**src/rtl/seven_seg_pkg.sv**
```systemverilog
// Shared types and glyph table for the multiplexed 7-segment scanner.
// Glyphs are {a,b,c,d,e,f,g}, active-low (0 = segment lit).
package seven_seg_pkg;

    localparam logic [6:0] SEG_BLANK = 7'h7F;

    typedef enum logic {
        BLANK = 1'b0,
        SHOW  = 1'b1
    } scan_state_t;

    function automatic logic [6:0] hex_to_glyph(input logic [3:0] nib);
        logic [6:0] g;
        case (nib)
            4'h0:    g = 7'b0000001;
            4'h1:    g = 7'b1001111;
            4'h2:    g = 7'b0010010;
            4'h3:    g = 7'b0000110;
            4'h4:    g = 7'b1001100;
            4'h5:    g = 7'b0100100;
            4'h6:    g = 7'b0100000;
            4'h7:    g = 7'b0001111;
            4'h8:    g = 7'b0000000;
            4'h9:    g = 7'b0000100;
            4'hA:    g = 7'b0001000;
            4'hB:    g = 7'b1100000;
            4'hC:    g = 7'b0110001;
            4'hD:    g = 7'b1000010;
            4'hE:    g = 7'b0110000;
            default: g = 7'b0111000;
        endcase
        return g;
    endfunction

endpackage

```
**src/rtl/hex_to_seg.sv**
```systemverilog
// Purpose: nibble to active-low 7-segment glyph decoder.
// Latency: combinational, zero cycles.
// Backpressure: none; pure function of its input.
module hex_to_seg
    import seven_seg_pkg::*;
(
    input  logic [3:0] nibble,
    output logic [6:0] glyph
);

    assign glyph = hex_to_glyph(nibble);

endmodule

```
**src/rtl/seven_seg_scanner.sv**
```systemverilog
// Purpose: time-multiplexed N-digit common-anode driver with dead time, LZ blanking, tear-free update.
// Latency: seg/anode registered, one cycle behind the prescaler slot/phase that produced them.
// Backpressure: none; load is a fire-and-forget strobe, display refreshes at a fixed frame rate.
module seven_seg_scanner
    import seven_seg_pkg::*;
#(
    parameter int NUM_DIGITS   = 2,
    parameter int DIV_WIDTH    = 11,
    parameter int BLANK_CYCLES = 16
) (
    input  logic                            clk,
    input  logic                            reset,
    input  logic [4*NUM_DIGITS-1:0]         digits_i,
    input  logic                            load,
    input  logic [NUM_DIGITS-1:0]           digit_en,
    input  logic                            lz_blank,
    output logic [6:0]                      seg,
    output logic [NUM_DIGITS-1:0]           anode,
    output logic [$clog2(NUM_DIGITS)-1:0]   digit_idx,
    output logic                            frame_start
);

    localparam int IDX_W = $clog2(NUM_DIGITS);
    localparam logic [DIV_WIDTH-1:0]  CNT_MAX    = '1;
    localparam logic [DIV_WIDTH-1:0]  CNT_PRE    = CNT_MAX - 1'b1;
    localparam logic [DIV_WIDTH-1:0]  BLANK_LAST = DIV_WIDTH'(BLANK_CYCLES - 1);
    localparam logic [IDX_W-1:0]      LAST_IDX   = IDX_W'(NUM_DIGITS - 1);
    localparam logic [NUM_DIGITS-1:0] ONE_HOT0   = NUM_DIGITS'(1);

    logic [DIV_WIDTH-1:0]    cnt;
    logic [4*NUM_DIGITS-1:0] staging;
    logic [4*NUM_DIGITS-1:0] shadow;
    scan_state_t             state;

    logic       slot_wrap;
    logic       frame_wrap;
    logic       lz_dark;
    logic       digit_dark;
    logic [3:0] cur_nib;
    logic [6:0] cur_glyph;

    assign slot_wrap  = (cnt == CNT_MAX);
    assign frame_wrap = slot_wrap && (digit_idx == LAST_IDX);
    assign cur_nib    = shadow[{digit_idx, 2'b00} +: 4];

    // Shifting out the lower nibbles leaves exactly nibbles idx..N-1; all-zero means a leading zero.
    assign lz_dark    = lz_blank && (digit_idx != '0) && ((shadow >> {digit_idx, 2'b00}) == '0);
    assign digit_dark = !digit_en[digit_idx] || lz_dark;

    hex_to_seg u_hex_to_seg (
        .nibble (cur_nib),
        .glyph  (cur_glyph)
    );

    always_ff @(posedge clk or posedge reset) begin
        if (reset) begin
            cnt         <= '0;
            digit_idx   <= '0;
            state       <= BLANK;
            seg         <= SEG_BLANK;
            anode       <= '1;
            staging     <= '0;
            shadow      <= '0;
            frame_start <= 1'b0;
        end else begin
            cnt <= cnt + 1'b1;
            if (slot_wrap)
                digit_idx <= (digit_idx == LAST_IDX) ? '0 : digit_idx + 1'b1;

            // Registered one cycle early so the pulse lines up with the frame-wrap cycle.
            frame_start <= (cnt == CNT_PRE) && (digit_idx == LAST_IDX);

            if (load)
                staging <= digits_i;
            if (frame_wrap)
                shadow <= load ? digits_i : staging;

            if (slot_wrap)
                state <= (BLANK_CYCLES == 0) ? SHOW : BLANK;
            else if (cnt == BLANK_LAST)
                state <= SHOW;

            if (state == SHOW && !digit_dark) begin
                seg   <= cur_glyph;
                anode <= ~(ONE_HOT0 << digit_idx);
            end else begin
                seg   <= SEG_BLANK;
                anode <= '1;
            end
        end
    end

endmodule

```
**config.mk**
```make
export PLATFORM = asap7
export DESIGN_NAME = seven_seg_scanner
export DESIGN_NICKNAME = d
export VERILOG_FILES = /design/src/rtl/seven_seg_pkg.sv /design/src/rtl/hex_to_seg.sv /design/src/rtl/seven_seg_scanner.sv
export SDC_FILE = /design/constraint.sdc
export NUM_CORES = 1
export LEC_CHECK = 0
export BUFFER_PORTS_ARGS = -buffer_cell BUFx2_ASAP7_75t_R
export CORE_MARGIN = 1
export CORE_UTILIZATION = 55
export CORNER = WC
export CTS_CLUSTER_DIAMETER = 20
export CTS_CLUSTER_SIZE = 12
export DETAILED_ROUTE_END_ITERATION = 7
export PLACE_DENSITY = 0.77
export SLEW_MARGIN = 10
export SYNTH_ARGS = -nofsm -noshare
export SYNTH_HDL_FRONTEND = slang
export SYNTH_HIERARCHICAL = 1
export SYNTH_MINIMUM_KEEP_SIZE = 0
export SYNTH_SLANG_ARGS = --single-unit
```
**constraint.sdc**
```tcl
# times in ps, capacitances in fF
create_clock -name clk -period 500 [get_ports clk]
set_input_delay 50 -clock clk [delete_from_list [all_inputs] [get_ports clk]]
set_output_delay 50 -clock clk [all_outputs]
set_load 5 [all_outputs]
```
=== Word level (Yosys, flattened, before mapping) ===
Memory sizes are Yosys's and may differ from the RTL's.
Index checks and enable logic that the tools add are counted.

* Flip-flop bits (word level): 39
* ROM bits: 112
* Input bits: 14
* Output and inout port bits: 11
* Word-level logic and storage cells: 37
* Memories kept: 1

{| class="wikitable"
|+ Memories
! name !! words !! bits a word !! rd ports !! clocked after Yosys merged registers in !! wr ports !! RTL line !! source
|-
| (name not given) || 16 || 7 || 1 || 0 || 0 || seven_seg_pkg.sv:14 || <nowiki>case (nib)</nowiki>
|}

* Add/sub/neg operators: 2
* $lt $le $gt $ge: 1
* Equality and inequality tests: 3
* Shifts and indexed selects: 3
* Multiplexer cells: 8
* Bitwise logic cells: 1
* Reduce and logical (&&, ||, !) cells: 10

{| class="wikitable"
|+ Operators by type and width
! cell !! count
|-
| == test 11 bit, second input constant || 2
|-
| adder 11 x 1 -> 11 bit, second input constant || 1
|-
| == test 11 x 4 -> 1 bit, second input constant || 1
|-
| logical NOT 8 bit || 1
|-
| two-way mux 8 bit || 1
|-
| variable part select 8 x 4 -> 4 bit || 1
|-
| >> shifter 8 x 3 -> 8 bit || 1
|-
| two-way mux 7 bit || 1
|-
| logical AND 1 bit || 5
|-
| two-way mux 1 bit || 5
|-
| logical NOT 1 bit || 2
|-
| less-than comparator 1 x 2 -> 1 bit, second input constant || 1
|-
| two-way mux 2 bit || 1
|-
| inverter 2 bit || 1
|-
| nonzero test 2 bit || 1
|-
| << shifter 1 x 1 -> 2 bit, first input constant || 1
|-
| adder 1 bit, second input constant || 1
|-
| logical OR 1 bit || 1
|}

=== Logic depth before layout (Yosys ltp) ===
Gate-level depths: netlist (run 1).

* Depth in word-level cells: 7
* Depth in mapped cells: 9
* Depth with buffers taken out: 8

=== Cells and area by module ===
The synthesis (run 1) kept the hierarchy.

{| class="wikitable"
|+ By module, submodules not included
! module !! instances !! cells each !! area each (um^2) !! sequential area each (um^2)
|-
| seven_seg_scanner || 1 || 157 || 27.192 || 14.784
|-
| hex_to_seg || 1 || 31 || 3.003 || 0.000
|}

=== Least setup slack after synthesis (run 1) ===
Ideal clock, no wire load.

* Kind: reg2reg
* Start point: register digit_idx
* End point: register seg[0]
* Library setup time: 34.4 ps
* Arrival time: 388.1 ps
* Required time: 465.6 ps
* Setup slack: 77.4 ps
* Cell stages (with the launch flop): 9
* Path buffers: 1
* Period minus slack after synthesis: 422.6 ps
* Cells stage by stage: DFFASRHQNx1 -> BUFx4f -> INVx2 -> AOI21x1 -> INVx2 -> AND2x2 -> AND3x1 -> AO21x1 -> OR3x1

* Elaborated cells between the ends (all ways): 13
* Those cells by class: shift: 2; mux: 3; reduce/logical: 7; memory: 1

{| class="wikitable"
|+ RTL lines
! element !! RTL line !! source
|-
| start, declared || seven_seg_scanner.sv:19 || <nowiki>output logic [$clog2(NUM_DIGITS)-1:0] digit_idx,</nowiki>
|-
| start signal, assigned || seven_seg_scanner.sv:68 || <nowiki>digit_idx <= (digit_idx == LAST_IDX) ? '0 : digit_idx + 1'b1;</nowiki>
|-
| variable part select 8 x 4 -> 4 bit || seven_seg_scanner.sv:44 || <nowiki>assign cur_nib = shadow[{digit_idx, 2'b00} +: 4];</nowiki>
|-
| net cur_nib[3] || seven_seg_scanner.sv:39 || <nowiki>logic [3:0] cur_nib;</nowiki>
|-
| memory read (16 x 7 bit) || n/a ||
|-
| net cur_glyph[0] || seven_seg_scanner.sv:40 || <nowiki>logic [6:0] cur_glyph;</nowiki>
|-
| two-way mux 7 bit || seven_seg_scanner.sv:83 || <nowiki>if (state == SHOW && !digit_dark) begin</nowiki>
|-
| end signal, assigned || seven_seg_scanner.sv:84 || <nowiki>seg <= cur_glyph;</nowiki>
|-
| end, declared || seven_seg_scanner.sv:17 || <nowiki>output logic [6:0] seg,</nowiki>
|}

The timed path passes the listed nets, and every way through them passes these cells. The select of a mux whose other input is x is not followed.
A chain may end at the register's enable or synchronous reset.

=== Final worst setup path (run 1) ===
* Start point: register digit_idx
* End point: register seg[6]

Same word-level chain as after synthesis.

==> summary.md, run 1 <==
| Metric | Value |
|---|---|
| DRT iter0 DRCs | `27` |
| Reg-to-reg startpoint | `digit_idx` |
| Wire length on M3 | `about 220 um` |
| Avg Cell Area, Syn | `around 0.16 sq um` |
| Slew Viols, Final | `0` |
| CTS buffer count | `5` |
| Die area | `between 80 and 90 sq um` |
| Routed via count | `1822` |
| Crit Path Class | `register to register` |
| Hold Path Origin | `digits_i[3]` |
| Skew-Pair Late Insertion Delay | `just under 80 ps` |
| Buffers on Ports | `24` |
| Hold Buf Count CTS | `1` |
| H-tree depth | `2` |
| CP arrival | `roughly 530 ps` |
| Vias in the first global route | `about 1700` |
| Worst-path fanout max | `11` |
| Max IR drop VDD | `approximately 0.77 mV` |
| Final WL | `432 um` |
| Nets | `270` |
| Power Density | `3110 mW/mm^2` |
| Die H | `~9.4 um` |
| Setup_tns | `0 ps` |
| DRT Pass-1 Iters | `2` |
| Status | `completed` |
| Most used routing layer in global routing | `M2` |
| CP required | `577 ps` |
| Post-synth top area cell | `DFFASRHQNx1` |
| Post-Syn Area | `between 30 and 40 sq um` |
| Root Driver | `BUFx2` |
| Starting Density | `a little under three fifths` |
| Number of core rows | `27` |
| RSZ-0062 raised after global routing | `no` |
| Mapped Cells | `188` |
| Area Overhead vs Synth | `18.1%` |
| # setup viols final | `0` |
| I/O pin cnt | `25` |
| Crit path time final | `between 400 and 500 ps` |
| M2 track demand over resource | `between 10 and 15%` |
| CTS tree | `done` |
| R2R depth | `8` |
| Crit start category | `register` |
| Drt drc | `0` |
| Achievable Freq | `approximately 2.2 GHz` |
| GRT Util Overall | `under 10%` |
| Share of layout cells above drive strength 1 | `34.6%` |
| Top cell type's share of synthesized area | `49.0%` |
| Vias/cell | `around 5.9` |
| Clock transition at path regs | `approximately 54 ps` |
| Least-Margin Pin Slew | `around 170 ps` |
| First-pass GRT wire length | `743 um` |
| Fin Clk Skew | `between 7 and 8 ps` |
| GR Util M4 | `about 2.6%` |
| M3 Use GR | `13.2%` |
| Post-detail-place hpwl | `332 um` |
| Distinct cell type count after synthesis | `39` |
| Core Util, Final | `~67%` |
| Hold/Removal Path Class | `primary input to register` |
| Yosys reg bits | `39` |
| Hold Crit Depth | `4` |
| Routed len/inst | `around 1.4 um` |
| Gp weighted congestion | `approximately 0.52` |
| Clock Sinks | `39` |
| WL M2 | `around 160 um` |
| M4 WL | `between 40 and 50 um` |
| Flop-to-flop setup slack | `49 ps` |
| Final antenna-violating net count | `0` |
| Critical Path End Type | `register` |
| Grt total ovfl | `0` |
| Synth warn | `33` |
| Hold endpoint | `staging[3]` |
| Sequential-to-total area share from yosys stat | `49.0%` |
| ANT cells | `0` |
| Leak Pwr | `0.358 uW` |
| CTS max path bufs | `2` |
| FF-to-FF End | `seg[6]` |
| Core footprint | `approximately 54 sq um` |
| Chip Width | `9.41 um` |
| Resized cells post-CTS | `0` |
| Maxcap violations | `0` |
| Hold Violations, Final | `0` |
| Largest net degree at the start of global routing | `22` |
| Max transition margin | `46.0%` |
| Final period util | `approximately 90%` |
| Main area contributors after synthesis | `DFFASRHQNx1 (49%), OA31x2 (5.8%), XOR2x2 (4.2%), AOI21x1 (3.9%), INVx1 (3.6%)` |
| Post-CTS Setup Bufs | `0` |
-- cell families (layout without fill, tap and decap cells) --
kind of cell    Yosys count  count (layout)  share of synthesized area, %
other cells               1              39                         0.145
simple gates             57              57                          18.3
buf+inv                  36              67                          7.10
fa+ha+maj                 1               1                         0.435
flops                    39              39                          49.0
xor+xnor                 10              10                          5.36
compound gates           44              44                          19.7
-- placed cells by master (no fill, tap or decap), types with 7 or more instances in the layout --
cell and instances:
DFFASRHQNx1 39, TIEHIx1 39, BUFx2 36, INVx1 24
OR3x1 12, AOI21x1 10, OA21x2 9, NAND2x1 9
AND2x2 9, OA31x2 8, XOR2x2 8, AO21x1 7
-- worst max-delay path: stages, from the launching register on --
cell	delay, ps
DFFASRHQNx1	117
INVx2	48
NAND2x1	30
OA21x2	57
INVx1	30
AND2x2	39
AO32x1	46
AO21x2	39
OR3x1	42
-- through the flow --
step                hold slack, ps  total power [uW]  instance area, sq um  instances  setup WS, ps
floorplan                     80.0              67.0                  31.9        226          77.4
global placement              94.7              69.6                  34.8        302          67.6
detailed placement            96.0              69.7                  34.8        302          55.0
CTS                           10.6               111                  35.7        311          45.5
global route                  7.37               114                  35.7        311          31.3
finish                        13.7               111                  35.7        311          48.9
-- metal layers --
metal	vias up	part of all wire, %
M7	-	0
M6	0	0
M5	0	1.6
M4	14	9.5
M3	73	52
M2	1009	37
M1	726	-
-- registers in the layout, summed over array words and instances, names as in the netlist --
name	flops
digit_idx	1
anode	2
staging	8
shadow	8
cnt	11
frame_start	1
seg	7
state	1
-- Yosys cell counts --
master,count
AND2x2,9
AND2x4,1
AND3x1,5
AND4x1,3
AND4x2,1
AO211x2,1
AO21x1,7
AO21x2,1
AO221x1,1
AO22x1,1
AO22x2,1
AO31x2,1
AO32x1,1
AOI21x1,10
AOI22x1,1
BUFx2,2
BUFx3,2
BUFx4f,2
BUFx6f,2
DFFASRHQNx1,39
INVx1,25
INVx2,2
INVx4,1
MAJx2,1
NAND2x1,9
NOR2x1,5
NOR3x1,1
NOR3x2,1
OA21x2,9
OA31x2,8
OAI21x1,2
OR2x2,3
OR3x1,12
OR4x1,4
OR5x1,3
TIEHIx1,1
XNOR2x1,1
XNOR2x2,1
XOR2x2,8
-- layout make-up --
type / instances / area, sq um
clock buffer: 7 / 0.714
clock inverter: 1 / 0.0875
fill: 280 / 17.9
inverter: 28 / 1.31
multi-input combinational: 112 / 13.2
sequential: 39 / 14.8
tap: 54 / 1.57
tie: 39 / 1.71
timing repair buffer: 31 / 2.26
-- where the power goes --
| part | switching, uW | internal, uW | total, uW |
|---|---|---|---|
| clock network | 23.3 | 19.4 | 42.7 |
| logic | 7.34 | 4.15 | 11.7 |
| registers | 0.554 | 55.7 | 56.4 |
-- worst max path at each step --
stage                    from  slack, ps      to  depth (start not counted)
floorplan           digit_idx         77  seg[0]                          8
global placement    digit_idx         68  seg[6]                          8
finish              digit_idx         49  seg[6]                          8
detailed placement  digit_idx         55  seg[6]                          8
CTS                 digit_idx         46  seg[6]                          8
global route        digit_idx         31  seg[6]                          8
Note: power is estimated with default switching activity, not from simulation.
==> run 2: changes to the inputs <==
==> constraint.sdc (replaced) <==
# times in ps, capacitances in fF
create_clock -name clk -period 490 [get_ports clk]
set_input_delay 49 -clock clk [delete_from_list [all_inputs] [get_ports clk]]
set_output_delay 49 -clock clk [all_outputs]
set_load 5 [all_outputs]
==> summary.md, run 2 (synthesized netlist as in run 1, its figures left out) <==
| Metric | Value |
|---|---|
| Fin Clk Skew | `9.45 ps (was 7.21 ps)` |
| Starting Density | `56.4% (unchanged)` |
| Clock power share | `37.9% (was 38.5%)` |
| Routed len/inst | `1.39 um (about the same)` |
| Least-Margin Pin Slew | `169 ps (was 173 ps)` |
| CP cell instances | `INVx2, NAND2x1, OA21x2, INVx1, AND2x2, AO32x1, AO21x2, OR3x1 (unchanged)` |
| Dpl ws | `41.2 ps (was 55.0 ps)` |
| Crit path time final | `460 ps (was 451 ps)` |
| First-pass GRT wire length | `756 um (was 743 um)` |
| Hold Violations, Final | `0 (unchanged)` |
| Max FFs per register | `11 (unchanged)` |
| Final antenna-violating net count | `0 (unchanged)` |
| # setup viols final | `0 (unchanged)` |
| CP delay by family, top | `compound AO/OA/AOI/OAI gates (unchanged)` |
| Worst-path fanout max | `11 (unchanged)` |
| Final WL | `429 um (was 432 um)` |
| Sequential Power Share | `51.5% (was 50.9%)` |
| Logic pwr share | `10.7% (was 10.6%)` |
| Die area | `88.5 sq um (unchanged)` |
| Core Util, Final | `66.4% (was 66.6%)` |
| Gp weighted congestion | `0.524 (was 0.519)` |
| Maxcap violations | `0 (unchanged)` |
| Nets | `269 (was 270)` |
| Chip Width | `9.41 um (unchanged)` |
| Max transition margin | `47.2% (was 46.0%)` |
| Buffers on Ports | `24 (unchanged)` |
| Max stage delay on crit path | `119 ps (was 117 ps)` |
| Area Overhead vs Synth | `17.7% (was 18.1%)` |
| Post-CTS Setup Bufs | `0 (unchanged)` |
| Clock transition at path regs | `50 ps (was 54 ps)` |
| Crit Path Class | `register to register (unchanged)` |
| H-tree depth | `2 (unchanged)` |
| Routed via count | `1800 (was 1822)` |
| CTS max path bufs | `2 (unchanged)` |
| Resized cells post-CTS | `0 (unchanged)` |
| CTS buffer count | `5 (unchanged)` |
| Drt drc | `0 (unchanged)` |
| RSZ-0062 raised after global routing | `no (unchanged)` |
| Hold Crit Depth | `4 (unchanged)` |
| Vias/cell | `5.83 (was 5.86)` |
| I/O pin cnt | `25 (unchanged)` |
| WP buf/inv | `2 (unchanged)` |
| Switching Share | `27.0% (was 28.2%)` |
| Crit start category | `register (unchanged)` |
| Die H | `9.41 um (unchanged)` |
| CP required | `563 ps (was 577 ps)` |
| Share of layout cells above drive strength 1 | `34.1% (was 34.6%)` |
| Leak Pwr | `0.356 uW (was 0.358 uW)` |
| DRT iter0 DRCs | `31 (was 27)` |
| Root Driver | `BUFx2 (unchanged)` |
| Max IR drop VDD | `0.755 mV (was 0.775 mV)` |
| Int Power | `81.3 uW (was 79.2 uW)` |
| Vias in the first global route | `1766 (was 1714)` |
| Status | `completed (unchanged)` |
| GRT Util Overall | `6.71% (was 6.50%)` |
| Number of core rows | `27 (unchanged)` |
| Slowest stage cell, crit path | `DFFASRHQNx1 (unchanged)` |
| Post-detail-place hpwl | `335 um (was 332 um)` |
| ANT cells | `0 (unchanged)` |
| Final period util | `93.9% (was 90.2%)` |
| CP Depth | `8 (unchanged)` |
| Hold/Removal Path Class | `primary input to register (unchanged)` |
| Net switching power | `30.2 uW (was 31.2 uW)` |
| Most flops, register | `cnt (unchanged)` |
| DRT Pass-1 Iters | `3 (was 2)` |
| Skew-Pair Late Insertion Delay | `80 ps (was 79 ps)` |
| Top flop regs | `cnt x11, shadow x8, staging x8 (unchanged)` |
| Crit path setup slack, layout | `29.9 ps (was 48.9 ps)` |
| Critical Path End Type | `register (unchanged)` |
| Core footprint | `53.5 sq um (unchanged)` |
| Grt total ovfl | `0 (unchanged)` |
| CP arrival | `533 ps (was 528 ps)` |
| Setup_tns | `0 ps (unchanged)` |
| Achievable Freq | `2.17 GHz (was 2.22 GHz)` |
| Most frequent cells in the layout | `DFFASRHQNx1 (39), TIEHIx1 (39), BUFx2 (35), INVx1 (24), OR3x1 (12) (was DFFASRHQNx1 (39), TIEHIx1 (39), BUFx2 (36), INVx1 (24), OR3x1 (12))` |
| Clock Sinks | `39 (unchanged)` |
| R2R depth | `8 (unchanged)` |
| Power Density | `3150 mW/mm^2 (was 3110 mW/mm^2)` |
| Largest net degree at the start of global routing | `22 (unchanged)` |
| Slew Viols, Final | `0 (unchanged)` |
| CTS tree | `done (unchanged)` |
-- run 2: cell types whose count changed in the layout (fill, tap and decap cells not counted) --
cell and delta:
BUFx10 +1, BUFx2 -1, BUFx8 -1, INVx4 -1
-- run 2: timing repair --
item,4_1_cts,5_1_grt
endpoints found under the setup margin,0,0
hold buffers,1,0
hold endpoints to repair,11,0
-- run 2: layout make-up --
cell class	count	area [sq um]
clock buffer	7	0.744
fill	293	18.0
inverter	28	1.31
multi-input combinational	112	13.2
sequential	39	14.8
tap	54	1.57
tie	39	1.71
timing repair buffer	30	2.19
-- run 2: metrics by stage --
step / cells / total power [uW] / hold WS (ps) / area [sq um]
finish: 309 / 112 / 15.5 / 35.5
global route: 309 / 115 / 10.3 / 35.5
CTS: 309 / 112 / 12.9 / 35.5
detailed placement: 301 / 71.2 / 93.9 / 34.7
global placement: 301 / 71.1 / 94.1 / 34.7
floorplan: 226 / 68.4 / 79.0 / 31.9
-- run 2: routing by layer --
layer  vias to the layer above  track usage, %  wire length [um]
M1                         723               -                 -
M2                         990            14.0               158
M3                          76            13.8               221
M4                          11            2.84                41
M5                           0            2.00                 7
M6                           0               0                 0
M7                           -               0                 0
-- run 2: path summary, 6_finish.rpt --
kind | from | endpoint | slack, ps
max in group asynchronous | reset | staging[0] | 312
min in group asynchronous | reset | state | 20
max reg2reg | digit_idx | seg[6] | 30
min | digits_i[2] | staging[2] | 15
min reg2reg | staging[3] | shadow[3] | 98
max | digit_idx | seg[6] | 30
-- run 2: power by group through the flow --
stage                     clock network (uW)  registers [uW]  logic (uW)
after floorplan                            0            59.3        9.05
after global placement                     0            59.3        11.8
after detailed placement                   0            59.3        11.8
after CTS                               42.7            57.6        12.0
after global routing                    44.9            57.6        12.8
final                                   42.3            57.5        12.0
-- run 2: worst register-to-register path, stage by stage, from the launching register on --
cell and delay (ps):
DFFASRHQNx1 119, INVx2 50, NAND2x1 31, OA21x2 58, INVx1 31, AND2x2 39
AO32x1 46, AO21x2 39, OR3x1 41
